**config.mk**
```make
export PLATFORM = ihp-sg13g2
export DESIGN_NAME = adc_scan_ctrl
export DESIGN_NICKNAME = d
export VERILOG_FILES = /design/src/rtl/adc_scan_ctrl_pkg.sv /design/src/rtl/adc_percent_map.sv /design/src/rtl/adc_scan_ctrl.sv
export SDC_FILE = /design/constraint.sdc
export NUM_CORES = 1
export LEC_CHECK = 0
export ABC_CLOCK_PERIOD_IN_PS = 2900
export BUFFER_PORTS_ARGS = -buffer_cell sg13g2_buf_2
export CAP_MARGIN = 20
export CORE_MARGIN = 20
export CORE_UTILIZATION = 43
export DETAILED_ROUTE_END_ITERATION = 8
export GPL_TIMING_DRIVEN = 0
export HOLD_SLACK_MARGIN = 0.06
export PLACE_DENSITY = 0.76
export SETUP_SLACK_MARGIN = 0.4
export SYNTH_ARGS = -nofsm -noshare
export SYNTH_HDL_FRONTEND = slang
export SYNTH_SLANG_ARGS = --single-unit
```
**constraint.sdc**
```tcl
create_clock -name clk -period 2.9 [get_ports clk]
set_clock_uncertainty 0.05 [all_clocks]
set_input_delay 0.58 -clock clk [delete_from_list [all_inputs] [get_ports clk]]
set_output_delay 0.58 -clock clk [all_outputs]
set_load 0.03 [all_outputs]
```
**src/rtl/adc_scan_ctrl_pkg.sv**
```systemverilog
// Shared types and constants for the ADC scan sequencer.
// Holds the FSM state encoding and the percent scaling defaults.
package adc_scan_ctrl_pkg;

    typedef enum logic [2:0] {
        IDLE,
        WAIT_TICK,
        SELECT,
        START,
        CONV,
        STORE,
        NEXT
    } state_t;

    localparam int PERCENT_FULL  = 100;
    localparam int DEFAULT_DIV   = 4;
    localparam int DEFAULT_RANGE = PERCENT_FULL / DEFAULT_DIV;

endpackage

```
**src/rtl/adc_percent_map.sv**
```systemverilog
// Combinational map of a raw ADC sample to 0..100 percent with saturation flag.
// Zero latency; no flow control.
module adc_percent_map
    import adc_scan_ctrl_pkg::*;
#(
    parameter int N   = 8,
    parameter int DIV = DEFAULT_DIV
) (
    input  logic [N-1:0] data,
    output logic [N-1:0] percent,
    output logic         sat
);

    localparam int RANGE = PERCENT_FULL / DIV;
    localparam int PW    = N + $clog2(DIV);

    logic [PW-1:0] prod;

    always_comb begin
        prod    = PW'(data) * PW'(DIV);
        percent = prod[N-1:0];
        sat     = 1'b0;
        if (data > N'(RANGE)) begin
            percent = N'(PERCENT_FULL);
            sat     = 1'b1;
        end
    end

endmodule

```
**src/rtl/adc_scan_ctrl.sv**
```systemverilog
// Periodic round-robin ADC scan: select, start pulse, wait eoc or timeout, publish percent.
// One registered result per channel; ticks arriving mid-scan are dropped and flagged.
module adc_scan_ctrl
    import adc_scan_ctrl_pkg::*;
#(
    parameter int N          = 8,
    parameter int CH         = 4,
    parameter int DIV        = DEFAULT_DIV,
    parameter int SAMPLE_DIV = 1000,
    parameter int TIMEOUT    = 255
) (
    input  logic                  clk,
    input  logic                  rst,
    input  logic                  en,
    input  logic                  adc_eoc,
    input  logic [N-1:0]          adc_data,
    output logic [$clog2(CH)-1:0] adc_sel,
    output logic                  adc_start,
    output logic [N-1:0]          percent,
    output logic                  sat,
    output logic [$clog2(CH)-1:0] ch_out,
    output logic                  valid,
    output logic                  timeout_err,
    output logic                  scan_done,
    output logic                  overrun
);

    localparam int SW = $clog2(CH);
    localparam int TW = $clog2(SAMPLE_DIV);
    localparam int CW = $clog2(TIMEOUT + 1);
    localparam logic [SW-1:0] LAST_CH = SW'(CH - 1);

    state_t        state;
    logic [TW-1:0] tick_cnt;
    logic [CW-1:0] conv_cnt;
    logic [SW-1:0] idx;
    logic          tick;
    logic [N-1:0]  map_percent;
    logic          map_sat;

    assign tick    = en && (state != IDLE) && (tick_cnt == TW'(SAMPLE_DIV - 1));
    assign overrun = tick && (state != WAIT_TICK);

    adc_percent_map #(.N(N), .DIV(DIV)) u_map (
        .data    (adc_data),
        .percent (map_percent),
        .sat     (map_sat)
    );

    always_ff @(posedge clk or posedge rst) begin
        if (rst) begin
            state       <= IDLE;
            tick_cnt    <= '0;
            conv_cnt    <= '0;
            idx         <= '0;
            adc_sel     <= '0;
            adc_start   <= 1'b0;
            percent     <= '0;
            sat         <= 1'b0;
            ch_out      <= '0;
            valid       <= 1'b0;
            timeout_err <= 1'b0;
            scan_done   <= 1'b0;
        end else begin
            adc_start   <= 1'b0;
            valid       <= 1'b0;
            timeout_err <= 1'b0;
            scan_done   <= 1'b0;

            // Free-running sample timer; keeps counting through a scan so overruns are visible.
            if (state == IDLE)
                tick_cnt <= '0;
            else if (en)
                tick_cnt <= tick ? '0 : tick_cnt + 1'b1;

            case (state)
                IDLE: begin
                    if (en)
                        state <= WAIT_TICK;
                end
                WAIT_TICK: begin
                    if (!en) begin
                        state    <= IDLE;
                        tick_cnt <= '0;
                    end else if (tick) begin
                        state   <= SELECT;
                        idx     <= '0;
                        adc_sel <= '0;
                    end
                end
                SELECT: begin
                    adc_start <= 1'b1;
                    state     <= START;
                end
                START: begin
                    conv_cnt <= '0;
                    state    <= CONV;
                end
                CONV: begin
                    if (adc_eoc) begin
                        percent <= map_percent;
                        sat     <= map_sat;
                        ch_out  <= idx;
                        valid   <= 1'b1;
                        state   <= STORE;
                    end else if (conv_cnt == CW'(TIMEOUT - 1)) begin
                        percent     <= '0;
                        sat         <= 1'b1;
                        timeout_err <= 1'b1;
                        ch_out      <= idx;
                        valid       <= 1'b1;
                        state       <= STORE;
                    end else begin
                        conv_cnt <= conv_cnt + 1'b1;
                    end
                end
                STORE: begin
                    scan_done <= (idx == LAST_CH);
                    state     <= NEXT;
                end
                NEXT: begin
                    // en is only honoured here, so a channel in flight always completes.
                    if (idx == LAST_CH) begin
                        idx   <= '0;
                        state <= en ? WAIT_TICK : IDLE;
                    end else begin
                        idx <= idx + 1'b1;
                        if (en) begin
                            adc_sel <= idx + 1'b1;
                            state   <= SELECT;
                        end else begin
                            state <= IDLE;
                        end
                    end
                end
                default: state <= IDLE;
            endcase
        end
    end

endmodule

```
Word level (Yosys, flattened, before mapping)
Cells that the tools add are included.
{"block": "totals", "register_bits": 40, "input_bits": 12, "elab_cells": 87}
{"block": "op_classes", "n_addsub": 3, "order_cmp": 1, "n_eq_ne": 19, "n_mux": 39, "reduce_logical": 13}
{"cell": "$mux 10", "count": 5}
{"cell": "$mux 8", "count": 5}
{"cell": "$pmux 3 s7", "count": 1}
{"cell": "$mux 2", "count": 9}
{"cell": "$pmux 8 s2", "count": 1}
{"cell": "$mux 3", "count": 5}
{"cell": "$ne 2x2->1 const B", "count": 7}
{"cell": "$mux 1", "count": 11}
{"cell": "$add 10x1->10 const B", "count": 1}
{"cell": "$eq 10x10->1 const B", "count": 1}
{"cell": "$eq 3x3->1 const B", "count": 3}
{"cell": "$reduce_and 3->1", "count": 3}
{"cell": "$add 8x1->8 const B", "count": 1}
{"cell": "$eq 8x8->1 const B", "count": 1}
{"cell": "$gt 8x5->1 const B", "count": 1}
{"cell": "$pmux 2 s2", "count": 2}
{"cell": "$eq 3x2->1 const B", "count": 2}
{"cell": "$ne 3x3->1 const B", "count": 2}
{"cell": "$reduce_bool 2->1", "count": 3}
{"cell": "$reduce_and 5->1", "count": 1}
{"cell": "$eq 3x1->1 const B", "count": 1}
{"cell": "$logic_and 1x1->1", "count": 3}
{"cell": "$logic_not 3->1", "count": 1}
{"cell": "$ne 3x1->1 const B", "count": 1}
{"cell": "4 further kinds", "count": 4}

Logic depth before layout (Yosys ltp)
Gate-level depths: netlist of the first run.
{"block": "depth", "depth_word": 8, "depth_mapped": 7}

Cells and area by module
From an unflattened synthesis of the first run, not the netlist that was laid out.
{"block": "unflattened", "hier_cells": 228, "hier_area_um2": 3739.3}
{"module": "adc_scan_ctrl", "instances": 1, "cells_each": 214, "area_each_um2": 3606.8}
{"module": "adc_percent_map", "instances": 1, "cells_each": 14, "area_each_um2": 132.5}

Worst setup path after synthesis of the first run
Ideal clock, no wire load.
{"block": "synth_path", "path_kind": "input -> output", "from": "input en", "to": "output overrun", "arrival_ps": 1221, "setup_slack_ps": 1049, "stages": 4, "cell_sequence": "buf_8 -> and4_1 -> nand4_1 -> nor2_1"}
{"block": "synth_via", "elab_chain_len": 3}
{"item": "from (decl)", "line_no": "adc_scan_ctrl.sv:14", "source": "input logic en,"}
{"item": "$logic_and 1x1->1 (2 in a row)", "line_no": "adc_scan_ctrl.sv:41", "source": "assign tick = en && (state != IDLE) && (tick_cnt == TW'(SAMPLE_DIV - 1));"}
{"item": "$logic_and 1x1->1", "line_no": "adc_scan_ctrl.sv:42", "source": "assign overrun = tick && (state != WAIT_TICK);"}
{"item": "to (decl)", "line_no": "adc_scan_ctrl.sv:25", "source": "output logic overrun"}
No other way between the ends.

Worst setup path after layout of the first run
Same ends and word-level chain as after synthesis.

==> impl_results.md, run 1 <==
- Worst-Margin Slew: 0.294 ns
- Ys Warns: 1
- CORE AREA: 0.00730 mm2
- Initial Utilization: 46.1%
- Initial DRC count: 36
- DR WL/cell: 22.3 um
- Post-synth cell types: 29
- Share of layout cells above drive strength 1: 15.9%
- Sink Count: 37
- Die area: 0.0165 mm2
- Diodes inserted: 0
- DRT Pass-1 Iters: 4
- Unrepaired setup endpoints after global routing: false
- CTS tree: built
- GRT Util Overall: 4.90%
- Critical Path RT: 2.27 ns
- Gate power share: 24.3%
- Grt ovf: 0
- Post-detailed-route count of antenna-violating nets: 0
- Final net count: 256
- Worst setup EP type: output pin
- Final design utilization: 52.3%
- CP Class: input pin to output pin
- Antenna violations before repair: 0
- XOR/XNOR Fraction of Synth Area: 6.90%
- CP bufs+invs: 3
- Cell Pwr Density: 400 mW/mm2
- Number of CTS-inserted buffers: 9
- Largest stage delay on the critical path: 0.24 ns
- Post-Syn Area: 0.00337 mm2
- Post-CTS sizing: 0
- Min Hold Slack: 0.242 ns
- Area taken by multi-input logic gates: 0.00136 mm2
- H-tree Lvls: 3
- Static Leak: 235 nW
- Simple-gate share of the synthesized area: 24.9%
- Avg Inst Size Synth: 17.1 um2
- FP Rows: 22
- Peak supply drop: 3960 uV
- Die width: 128 um
- Via count: 1467
- Post-synthesis cell count: 197
- Startpoint Class: input pin
- Slew Limit Fails: 0
- CP delay by family, top: simple AND/OR/NAND/NOR gates
- Placer Congestion: 0.478
- Total Wirelength: 5470 um
- Io pins: 30
- Crit-path slowest cell: and4_1
- Setup violators final: 0
- Max cap viols: 0
- Max Freq: 480 MHz
- Internal Pwr Total: 1.13 mW
- Fin crit share: 71.9%
- Tot Pwr: 1.53 mW
- Clock power share: 15.0%
- Die H: 128 um
- Vias per inst: 5.99
- FILL cells: 411
- Area Overhead vs Synth: 13.5%
- Synthesis-stage register bit count: 37
- Tapcell Cnt: 0
- Setup TNS: 0 ns
- Hold_buf cts: 0
- Max-fanout violation count: 0
- CTS Root Cell: buf_4
- Hold Vio Cnt, Final: 0
- Compound-Gate Fraction of Synth Area: 6.95%
- Vias in the first global route: 1491
- Sequential share of power: 60.7%
- Ordered cell list for the critical path: buf_8, buf_1, and4_1, nand4_1, nor2_1, buf_2
- First-pass GRT wire length: 8780 um
- Drt drc: 0
- Most common flop cell mapped by yosys: dfrbpq_1
- NetSw: 0.393 mW
- Clock tree buffer depth: 2
- Arr. time, crit path: 1.45 ns
- Port bufs: 25
- Largest family of logic cells by synthesized area: simple AND/OR/NAND/NOR gates
- Clock latency on the worst-skew pair: 0.22 ns
- Min-delay worst type: flop to flop
- Status: complete, no violations
- Mux share of post-synthesis cell area: 1.62%
- Slew HR: 88.3%
- Placed instance area: 0.00367 mm2
- Sw Share: 25.7%
- Largest net degree at the start of global routing: 9
- Design area: 0.00382 mm2
- Post-CTS setup buffers: 0
- Clock period minus worst slack: 2.08 ns
- Final HPWL DP: 4210 um
- Crit path max fanout: 8
- Clock Pin Slew Worst Setup and Hold Paths: 0.04 ns
- Sequential area share after synthesis: 53.9%
- Register area: 0.00181 mm2
## cells in the final DEF (no fill, tap or decap), types with 2 or more instances in the layout
cell type / count
nand4_1: 7
and4_1: 3
buf_4: 11
inv_1: 18
o21ai_1: 11
xnor2_1: 8
xor2_1: 8
nand2b_1: 3
a21o_1: 5
nand2_1: 13
buf_8: 2
nor3_1: 12
nor2b_1: 11
nand3_1: 10
buf_1: 13
and2_1: 5
mux2_1: 3
nor2_1: 24
a21oi_1: 5
dfrbpq_1: 37
tielo: 3
buf_2: 25
## power groups by stage
| stage | Combinational (mW) | Sequential, mW | Clock (mW) |
|---|---|---|---|
| 2_1_floorplan | 0.206 | 0.981 | 0 |
| 3_3_place_gp | 0.358 | 0.930 | 0 |
| 3_5_place_dp | 0.372 | 0.935 | 0 |
| 4_1_cts | 0.376 | 0.928 | 0.237 |
| 5_1_grt | 0.407 | 0.938 | 0.254 |
| 6_report | 0.371 | 0.928 | 0.229 |
## cell usage after synthesis, types with 2 or more instances
cell type | number | share of area, %
a21o_1 | 5 | 1.9
a21oi_1 | 5 | 1.3
and2_1 | 5 | 1.3
and4_1 | 3 | 1.3
buf_1 | 4 | 0.86
buf_4 | 2 | 0.86
buf_8 | 2 | 1.4
dfrbpq_1 | 37 | 54
inv_1 | 15 | 2.4
mux2_1 | 3 | 1.6
nand2_1 | 13 | 2.8
nand2b_1 | 3 | 0.81
nand3_1 | 10 | 2.7
nand4_1 | 7 | 2.3
nor2_1 | 24 | 5.2
nor2b_1 | 11 | 3.0
nor3_1 | 12 | 3.2
o21ai_1 | 11 | 3.0
xnor2_1 | 8 | 3.5
xor2_1 | 8 | 3.5
## flip-flops by register name (all words and copies together) (netlist names), 2 cells and up
signal / count
tick_cnt: 10
conv_cnt: 8
percent: 5
state: 3
adc_sel: 2
ch_out: 2
idx: 2
## worst register-to-register path: cells and delay by family (launching register included)
kind	cells	stage delay, ns
buf+inv	2	0.21
simple gates	3	0.66
flops	1	0.19
compound gates	1	0.04
## cell type report
cell class                 count  area share (%)
timing repair buffer          34            7.65
tie                            3           0.570
clock inverter                 3           0.428
inverter                      15            2.14
clock buffer                   9            3.42
multi-input combinational    136            35.6
sequential                    37            47.5
buffer                         8            2.76
## routing by layer
layer	wire length, um	global-route usage (%)
Metal2	2890	11.8
Metal3	2450	8.20
Metal4	118	0
Metal5	13	0
## cell families (layout without fill, tap and decap cells)
kind of cell / count (synthesis) / count (layout)
other cells: 1 / 3
mux: 3 / 3
compound gates: 23 / 23
buf+inv: 23 / 69
simple gates: 94 / 94
xor+xnor: 16 / 16
flops: 37 / 37
## path summary, 6_finish.rpt
| path | startpoint | to | slack (ns) | depth (start not counted) |
|---|---|---|---|---|
| min reg2reg | sat | sat | 0.24 | 2 |
| min | sat | sat | 0.24 | 2 |
| max in group asynchronous | rst | conv_cnt[3] | 1.78 | 4 |
| max reg2reg | state[1] | conv_cnt[5] | 1.63 | 6 |
| min in group asynchronous | rst | tick_cnt[1] | 0.72 | 3 |
| max | en | overrun | 0.82 | 6 |
## per-stage QoR
step,cells,setup slack (ns)
after global routing,245,0.739
after floorplan,199,1.05
after global placement,224,1.01
after CTS,245,0.816
final,245,0.815
after detailed placement,233,0.817
Note: power is estimated with default switching activity, not from simulation.
==> run 2: changes to the inputs <==
--- a/config.mk
+++ b/config.mk
@@ -5,7 +5,7 @@
 export SDC_FILE = /design/constraint.sdc
 export NUM_CORES = 1
 export LEC_CHECK = 0
-export ABC_CLOCK_PERIOD_IN_PS = 2900
+export ABC_CLOCK_PERIOD_IN_PS = 1700
 export BUFFER_PORTS_ARGS = -buffer_cell sg13g2_buf_2
 export CAP_MARGIN = 20
 export CORE_MARGIN = 20
@@ -13,7 +13,7 @@
 export DETAILED_ROUTE_END_ITERATION = 8
 export GPL_TIMING_DRIVEN = 0
 export HOLD_SLACK_MARGIN = 0.06
-export PLACE_DENSITY = 0.76
+export PLACE_DENSITY = 0.79
 export SETUP_SLACK_MARGIN = 0.4
 export SYNTH_ARGS = -nofsm -noshare
 export SYNTH_HDL_FRONTEND = slang
==> constraint.sdc (replaced) <==
create_clock -name clk -period 1.7 [get_ports clk]
set_clock_uncertainty 0.05 [all_clocks]
set_input_delay 0.34 -clock clk [delete_from_list [all_inputs] [get_ports clk]]
set_output_delay 0.34 -clock clk [all_outputs]
set_load 0.03 [all_outputs]
==> run 2 against run 1 <==
  * Combinational power up 84%
  * Register-to-register slack lost 1.2 ns
  * Non-clock buffer count rose by 12
  * Count of clock-buffer cells in the layout did not move
  * Global-route usage increased by 0.13 points
  * Worst hold slack worse by 0.026 ns
  * Critical path type unchanged
  * Highest routed layer is now Metal4
==> impl_results.md, run 2 (same netlist as run 1, synthesis figures left out) <==
- Cell Pwr Density: 663 mW/mm2 (+66%)
- DR WL/cell: 22.5 um (+0.82%)
- Min Hold Slack: 0.216 ns (-0.0260 ns)
- CP bufs+invs: 3 (unchanged)
- Startpoint Class: input pin
- Max-fanout violation count: 0 (unchanged)
- GRT Util Overall: 5.02% (+0.13 points)
- Slew HR: 88.3% (about the same)
- Most frequent cells in the layout: 31 x dfrbpq_1, 26 x buf_2, 22 x buf_1, 22 x nor2_1, 18 x inv_1
- Largest stage delay on the critical path: 0.18 ns (-0.06 ns)
- Setup TNS: 0 ns (unchanged)
- Arr. time, crit path: 0.96 ns (-0.49 ns)
- CTS tree: built
- Critical Path RT: 1.31 ns (-0.96 ns)
- Min-delay worst type: input pin to flop
- DRT Pass-1 Iters: 4 (unchanged)
- Drt drc: 0 (unchanged)
- Share of layout cells above drive strength 1: 19.8% (+3.9 points)
- Diodes inserted: 0 (unchanged)
- Die area: 0.0165 mm2 (unchanged)
- Final Non-Filler Cells: 257 (+4.9%)
- Sink Count: 37 (unchanged)
- Biggest regs: tick_cnt x10, conv_cnt x8, percent x5
- Antenna violations before repair: 0 (unchanged)
- Worst setup EP type: output pin
- Worst-Margin Slew: 0.294 ns (+0.0000362 ns)
- Die H: 128 um (unchanged)
- Final net count: 268 (+4.7%)
- Status: complete, no violations
- Max reg flops: 10 (unchanged)
- Clock period minus worst slack: 1.35 ns
- Peak supply drop: 3630 uV (-8.3%)
- Slew Limit Fails: 0 (unchanged)
- Metal4 wire length: 95 um (-19%)
- Initial DRC count: 96 (+170%)
- Die width: 128 um (unchanged)
- Clock tree buffer depth: 2 (unchanged)
- Worst Setup SP: en
- Critical path endpoint: overrun
- Crit-path slowest cell: and4_2
- Post-detailed-route count of antenna-violating nets: 0 (unchanged)
- Largest net degree at the start of global routing: 9 (unchanged)
- Number of CTS-inserted buffers: 9 (unchanged)
- Hold_buf cts: 0 (unchanged)
- Total Wirelength: 5790 um (+5.8%)
- Metal3 Wirelength: 2670 um (+9.2%)
- Fin crit share: 79.7%
- Max cap viols: 0 (unchanged)
- Instance count on the critical path: 6 (unchanged)
- Critical R2R Launch: tick_cnt[1]
- First-pass GRT wire length: 8970 um (+2.2%)
- CTS Root Cell: buf_4
- Clock Pin Slew Worst Setup and Hold Paths: 0.04 ns (about the same)
- Ordered cell list for the critical path: buf_16, buf_16, and4_2, nand4_1, nor2_2, buf_8
- H-tree Lvls: 3 (unchanged)
- FP Rows: 22 (unchanged)
- Max Freq: 738 MHz
- DP Cell Count: 233 (unchanged)
- Via count: 1491 (+1.6%)
- Vias per inst: 5.80 (-3.1%)
- Setup violators final: 0 (unchanged)
- Tapcell Cnt: 0 (unchanged)
- CP delay by family, top: simple AND/OR/NAND/NOR gates
- Crit path max fanout: 2 (-6)
- Clock latency on the worst-skew pair: 0.23 ns (about the same)
- Placer Congestion: 0.486 (+1.7%)
- Area Overhead vs Synth: 19.0%
- Vias in the first global route: 1517 (+1.7%)
- Static Leak: 227 nW (-3.4%)
- Metal2 wire length: 3020 um (+4.4%)
- CORE AREA: 0.00730 mm2 (unchanged)
- R2R Path End: adc_sel[0]
- Flop-to-flop setup slack: 0.42 ns (-1.21 ns)
- Io pins: 30 (unchanged)
- Most flops, register: tick_cnt
- R2R depth: 9 (+3)
- Final HPWL DP: 4100 um (-2.7%)
- Port bufs: 25 (unchanged)
- Hold Vio Cnt, Final: 0 (unchanged)
- Initial Utilization: 46.1% (unchanged)
- Tot Pwr: 2.65 mW (+74%)
- Cell mode on critical path: buf_16
- CP Class: input pin to output pin
- Unrepaired setup endpoints after global routing: true
- Grt ovf: 0 (unchanged)
- Leading cell type in the layout, fill and taps excluded: dfrbpq_1
[run 2: changes by cell type in the layout (fill, tap and decap cells not counted), sizes merged]
cell / delta
buf: +12
[run 2: area by class of cell]
class                      count  area, um2
clock inverter                 3       16.3
timing repair buffer          46        435
inverter                      15       81.6
tie                            3       21.8
buffer                         8        127
clock buffer                   9        131
multi-input combinational    136       1370
fill                         407       3300
sequential                    37       1820
[run 2: how the worst min path moves through the flow]
stage                      from          end  slack, ns  depth (start not counted)
CTS                     adc_eoc  timeout_err       0.21                          2
floorplan           conv_cnt[7]  conv_cnt[7]       0.24                          2
detailed placement          sat          sat       0.23                          2
global placement            sat          sat       0.23                          2
finish                  adc_eoc  timeout_err       0.22                          2
global route            adc_eoc  timeout_err       0.20                          2
[run 2: timing repair]
item | 4_1_cts | 5_1_grt
gates resized for setup | 12 | 5
pin swaps | 2 | 7
endpoints found under the setup margin | 2 | 8
gates cloned | 0 | 0
setup buffers | 11 | 1
[run 2: worst register-to-register path, stage by stage (launching register included)]
cell      delay, ns
dfrbpq_2       0.20
and4_2         0.19
nand4_1        0.13
buf_1          0.11
buf_1          0.06
buf_1          0.06
buf_1          0.06
buf_1          0.07
nor3_2         0.14
o21ai_1        0.09
[run 2: through the flow]
| stage | worst slack [ns] | util, % | instance area (um2) |
|---|---|---|---|
| floorplan | 0.388 | - | 3380 |
| global placement | 0.157 | 49.4 | 3610 |
| detailed placement | 0.105 | 50.3 | 3680 |
| CTS | 0.333 | 54.6 | 3990 |
| global route | 0.274 | 54.8 | 4000 |
| finish | 0.345 | 54.8 | 4000 |
[run 2: report_power, final]
part	internal (mW)	switching (mW)
combinational	0.289	0.391
clock	0.199	0.198
sequential	1.48	0.101
[run 2: per-layer routing]
| metal | part of all wire [%] | GRT usage (%) |
|---|---|---|
| Metal2 | 52 | 12.0 |
| Metal3 | 46 | 8.47 |
| Metal4 | 1.6 | 0 |
| Metal5 | 0 | 0 |
==> run 3: changes to the inputs <==
--- a/config.mk
+++ b/config.mk
@@ -5,7 +5,7 @@
 export SDC_FILE = /design/constraint.sdc
 export NUM_CORES = 1
 export LEC_CHECK = 0
-export ABC_CLOCK_PERIOD_IN_PS = 1700
+export ABC_CLOCK_PERIOD_IN_PS = 1300
 export BUFFER_PORTS_ARGS = -buffer_cell sg13g2_buf_2
 export CAP_MARGIN = 20
 export CORE_MARGIN = 20
@@ -13,7 +13,7 @@
 export DETAILED_ROUTE_END_ITERATION = 8
 export GPL_TIMING_DRIVEN = 0
 export HOLD_SLACK_MARGIN = 0.06
-export PLACE_DENSITY = 0.79
+export PLACE_DENSITY = 0.76
 export SETUP_SLACK_MARGIN = 0.4
 export SYNTH_ARGS = -nofsm -noshare
 export SYNTH_HDL_FRONTEND = slang
==> constraint.sdc (replaced) <==
create_clock -name clk -period 1.3 [get_ports clk]
set_clock_uncertainty 0.05 [all_clocks]
set_input_delay 0.26 -clock clk [delete_from_list [all_inputs] [get_ports clk]]
set_output_delay 0.26 -clock clk [all_outputs]
set_load 0.03 [all_outputs]
==> run 3 against run 2 <==
  * Power is 49% higher
  * Highest routed layer is now Metal5
  * Non-clock buffer count is 31 higher
  * The flow now finishes with violations (setup timing)
  * Worst hold slack worse by 0.063 ns
  * Combinational power rose by 94%
  * Critical endpoint unchanged
  * Die area did not move
  * Design area increased by 14%
  * Critical path type is now flop to output pin
==> impl_results.md, run 3 (same netlist as run 1, synthesis figures left out) <==
- Status: finished, violations left
- Failing checks: setup timing
- Most flops, register: tick_cnt
- Sink Count: 37 (unchanged)
- Die area: 0.0165 mm2 (unchanged)
- Initial DRC count: 86 (-10%)
- Most frequent cells in the layout: 39 x buf_2, 36 x buf_1, 24 x dfrbpq_1
- Final Non-Filler Cells: 292 (+14%)
- Min-delay worst type: input pin to flop
- Final HPWL DP: 4040 um (-1.5%)
- DRT Pass-1 Iters: 4 (unchanged)
- Worst-Margin Slew: 0.222 ns (-0.0717 ns)
- Max-fanout violation count: 0 (unchanged)
- Area Overhead vs Synth: 36.1%
- Die H: 128 um (unchanged)
- Tapcell Cnt: 0 (unchanged)
- Vias in the first global route: 1648 (+8.6%)
- R2R depth: 8 (-1)
- Design area: 0.00458 mm2 (+14%)
- Clock latency on the worst-skew pair: 0.22 ns (about the same)
- Slew Limit Fails: 0 (unchanged)
- Largest net degree at the start of global routing: 9 (unchanged)
- Die width: 128 um (unchanged)
- First-pass GRT wire length: 9940 um (+11%)
- Biggest regs: tick_cnt x10, conv_cnt x8, percent x5
- Placer Congestion: 0.500 (+2.9%)
- Port bufs: 25 (unchanged)
- Fin crit share: 102%
- Hold EP: timeout_err
- GRT Util Overall: 5.61% (+0.59 points)
- Share of layout cells above drive strength 1: 34.9% (+15 points)
- Antenna violations before repair: 0 (unchanged)
- Placed instance area: 0.00373 mm2 (+1.5%)
- Max Freq: 756 MHz
- Via count: 1676 (+12%)
- Post-detailed-route count of antenna-violating nets: 0 (unchanged)
- Hold_buf cts: 0 (unchanged)
- Clock period minus worst slack: 1.32 ns
- CTS Root Cell: buf_4
- Critical Path RT: 0.99 ns (-0.32 ns)
- DP Cell Count: 233 (unchanged)
- Unrepaired setup endpoints after global routing: true
- Register area: 0.00184 mm2 (+0.70%)
- R2R Path End: tick_cnt[5]
- Grt ovf: 0 (unchanged)
- CORE AREA: 0.00730 mm2 (unchanged)
- Hold Path Depth: 2 (unchanged)
- Flop-to-flop setup slack: 0.06 ns (-0.36 ns)
- Drt drc: 0 (unchanged)
- FP Rows: 22 (unchanged)
- Max reg flops: 10 (unchanged)
- Clock tree buffer depth: 2 (unchanged)
- Critical R2R Launch: tick_cnt[2]
- Hold Vio Cnt, Final: 0 (unchanged)
- Static Leak: 208 nW (-8.5%)
- Arr. time, crit path: 1.01 ns (+0.05 ns)
- Peak supply drop: 7730 uV (+110%)
- Final net count: 299 (+12%)
- CP Class: flop to output pin
- Hold_sp: adc_eoc
- Initial Utilization: 46.1% (unchanged)
- DR WL/cell: 22.8 um (+1.4%)
- Crit path max fanout: 3 (+1)
- H-tree Lvls: 3 (unchanged)
- CTS tree: built
- Total Wirelength: 6670 um (+15%)
- Slew HR: 91.1% (+2.9 points)
- Number of CTS-inserted buffers: 9 (unchanged)
- Startpoint Class: flop
- Area taken by multi-input logic gates: 0.00146 mm2 (+6.4%)
- Worst setup EP type: output pin
- Vias per inst: 5.74 (-1.1%)
- Diodes inserted: 0 (unchanged)
- Clock Pin Slew Worst Setup and Hold Paths: 0.04 ns (about the same)
- Leading cell type in the layout, fill and taps excluded: buf_2
- Max cap viols: 0 (unchanged)
- Final worst setup slack: -0.0219 ns (-0.367 ns)
- Cell Pwr Density: 863 mW/mm2 (+30%)
- Setup violators final: 1 (+1)
- FILL cells: 350 (-14%)
- Io pins: 30 (unchanged)
## run 3: cell types whose count changed in the layout (fill, tap and decap cells not counted), moves of 4 or more
cell / change
buf_2: +13
inv_1: -4
dfrbpq_1: -7
buf_1: +14
nor2_1: -5
buf_8: +7
dfrbpq_2: +7
nor3_2: +4
nor2b_2: +7
nor3_1: -4
nor2_2: +5
nor2b_1: -7
## run 3: layer usage
layer   track usage [%]  vias to the layer above  wire (um)
Metal5                0                        -         18
Metal4            0.232                        2        179
Metal3             8.16                       44       2650
Metal2             14.9                      758       3820
Metal1                -                      872          -
## run 3: final cells by class
cell class	instances	share of cell area, %
Clock inverter	3	0.357
Sequential cell	37	40.1
Tie cell	3	0.475
Multi-Input combinational cell	136	31.8
Buffer	8	3.53
Timing Repair Buffer	77	18.2
Inverter	15	2.10
Clock buffer	13	3.49
## run 3: worst max path at each step
stage                           start  endpoint  cells past startpoint
after floorplan                    en   overrun                      4
after global placement             en   overrun                      5
after detailed placement           en   overrun                      6
after CTS                 tick_cnt[1]   overrun                      4
after global routing      tick_cnt[2]   overrun                      5
final                     tick_cnt[5]   overrun                      5
## run 3: report_power, final
part	switching [mW]	internal (mW)	total, mW
clock	0.261	0.295	0.556
combinational	0.639	0.683	1.32
sequential	0.132	1.94	2.07
## run 3: stage by stage
step / power (mW) / utilization (%) / hold slack, ns / TNS, ns / setup slack (ns)
floorplan: 2.68 / - / 0.238 / 0 / 0.152
global placement: 2.91 / 50.2 / 0.239 / 0 / 0.0513
detailed placement: 2.94 / 51.1 / 0.242 / -0.601 / -0.149
CTS: 3.80 / 60.0 / 0.137 / 0 / 0.0187
global route: 4.12 / 62.7 / 0.133 / -0.110 / -0.0852
finish: 3.95 / 62.7 / 0.152 / -0.0219 / -0.0219
## run 3: worst max-delay path: stages, from the launching register on
cell and delay [ns]:
dfrbpq_1 0.22, nor2b_1 0.17, nand4_1 0.11, buf_2 0.11, nor2_2 0.08, buf_8 0.09
## run 3: what timing repair did
item                                    4_1_cts  5_1_grt
pin swaps                                    17       14
gates resized for setup                      42       27
setup buffers                                33       10
endpoints found under the setup margin       60       39
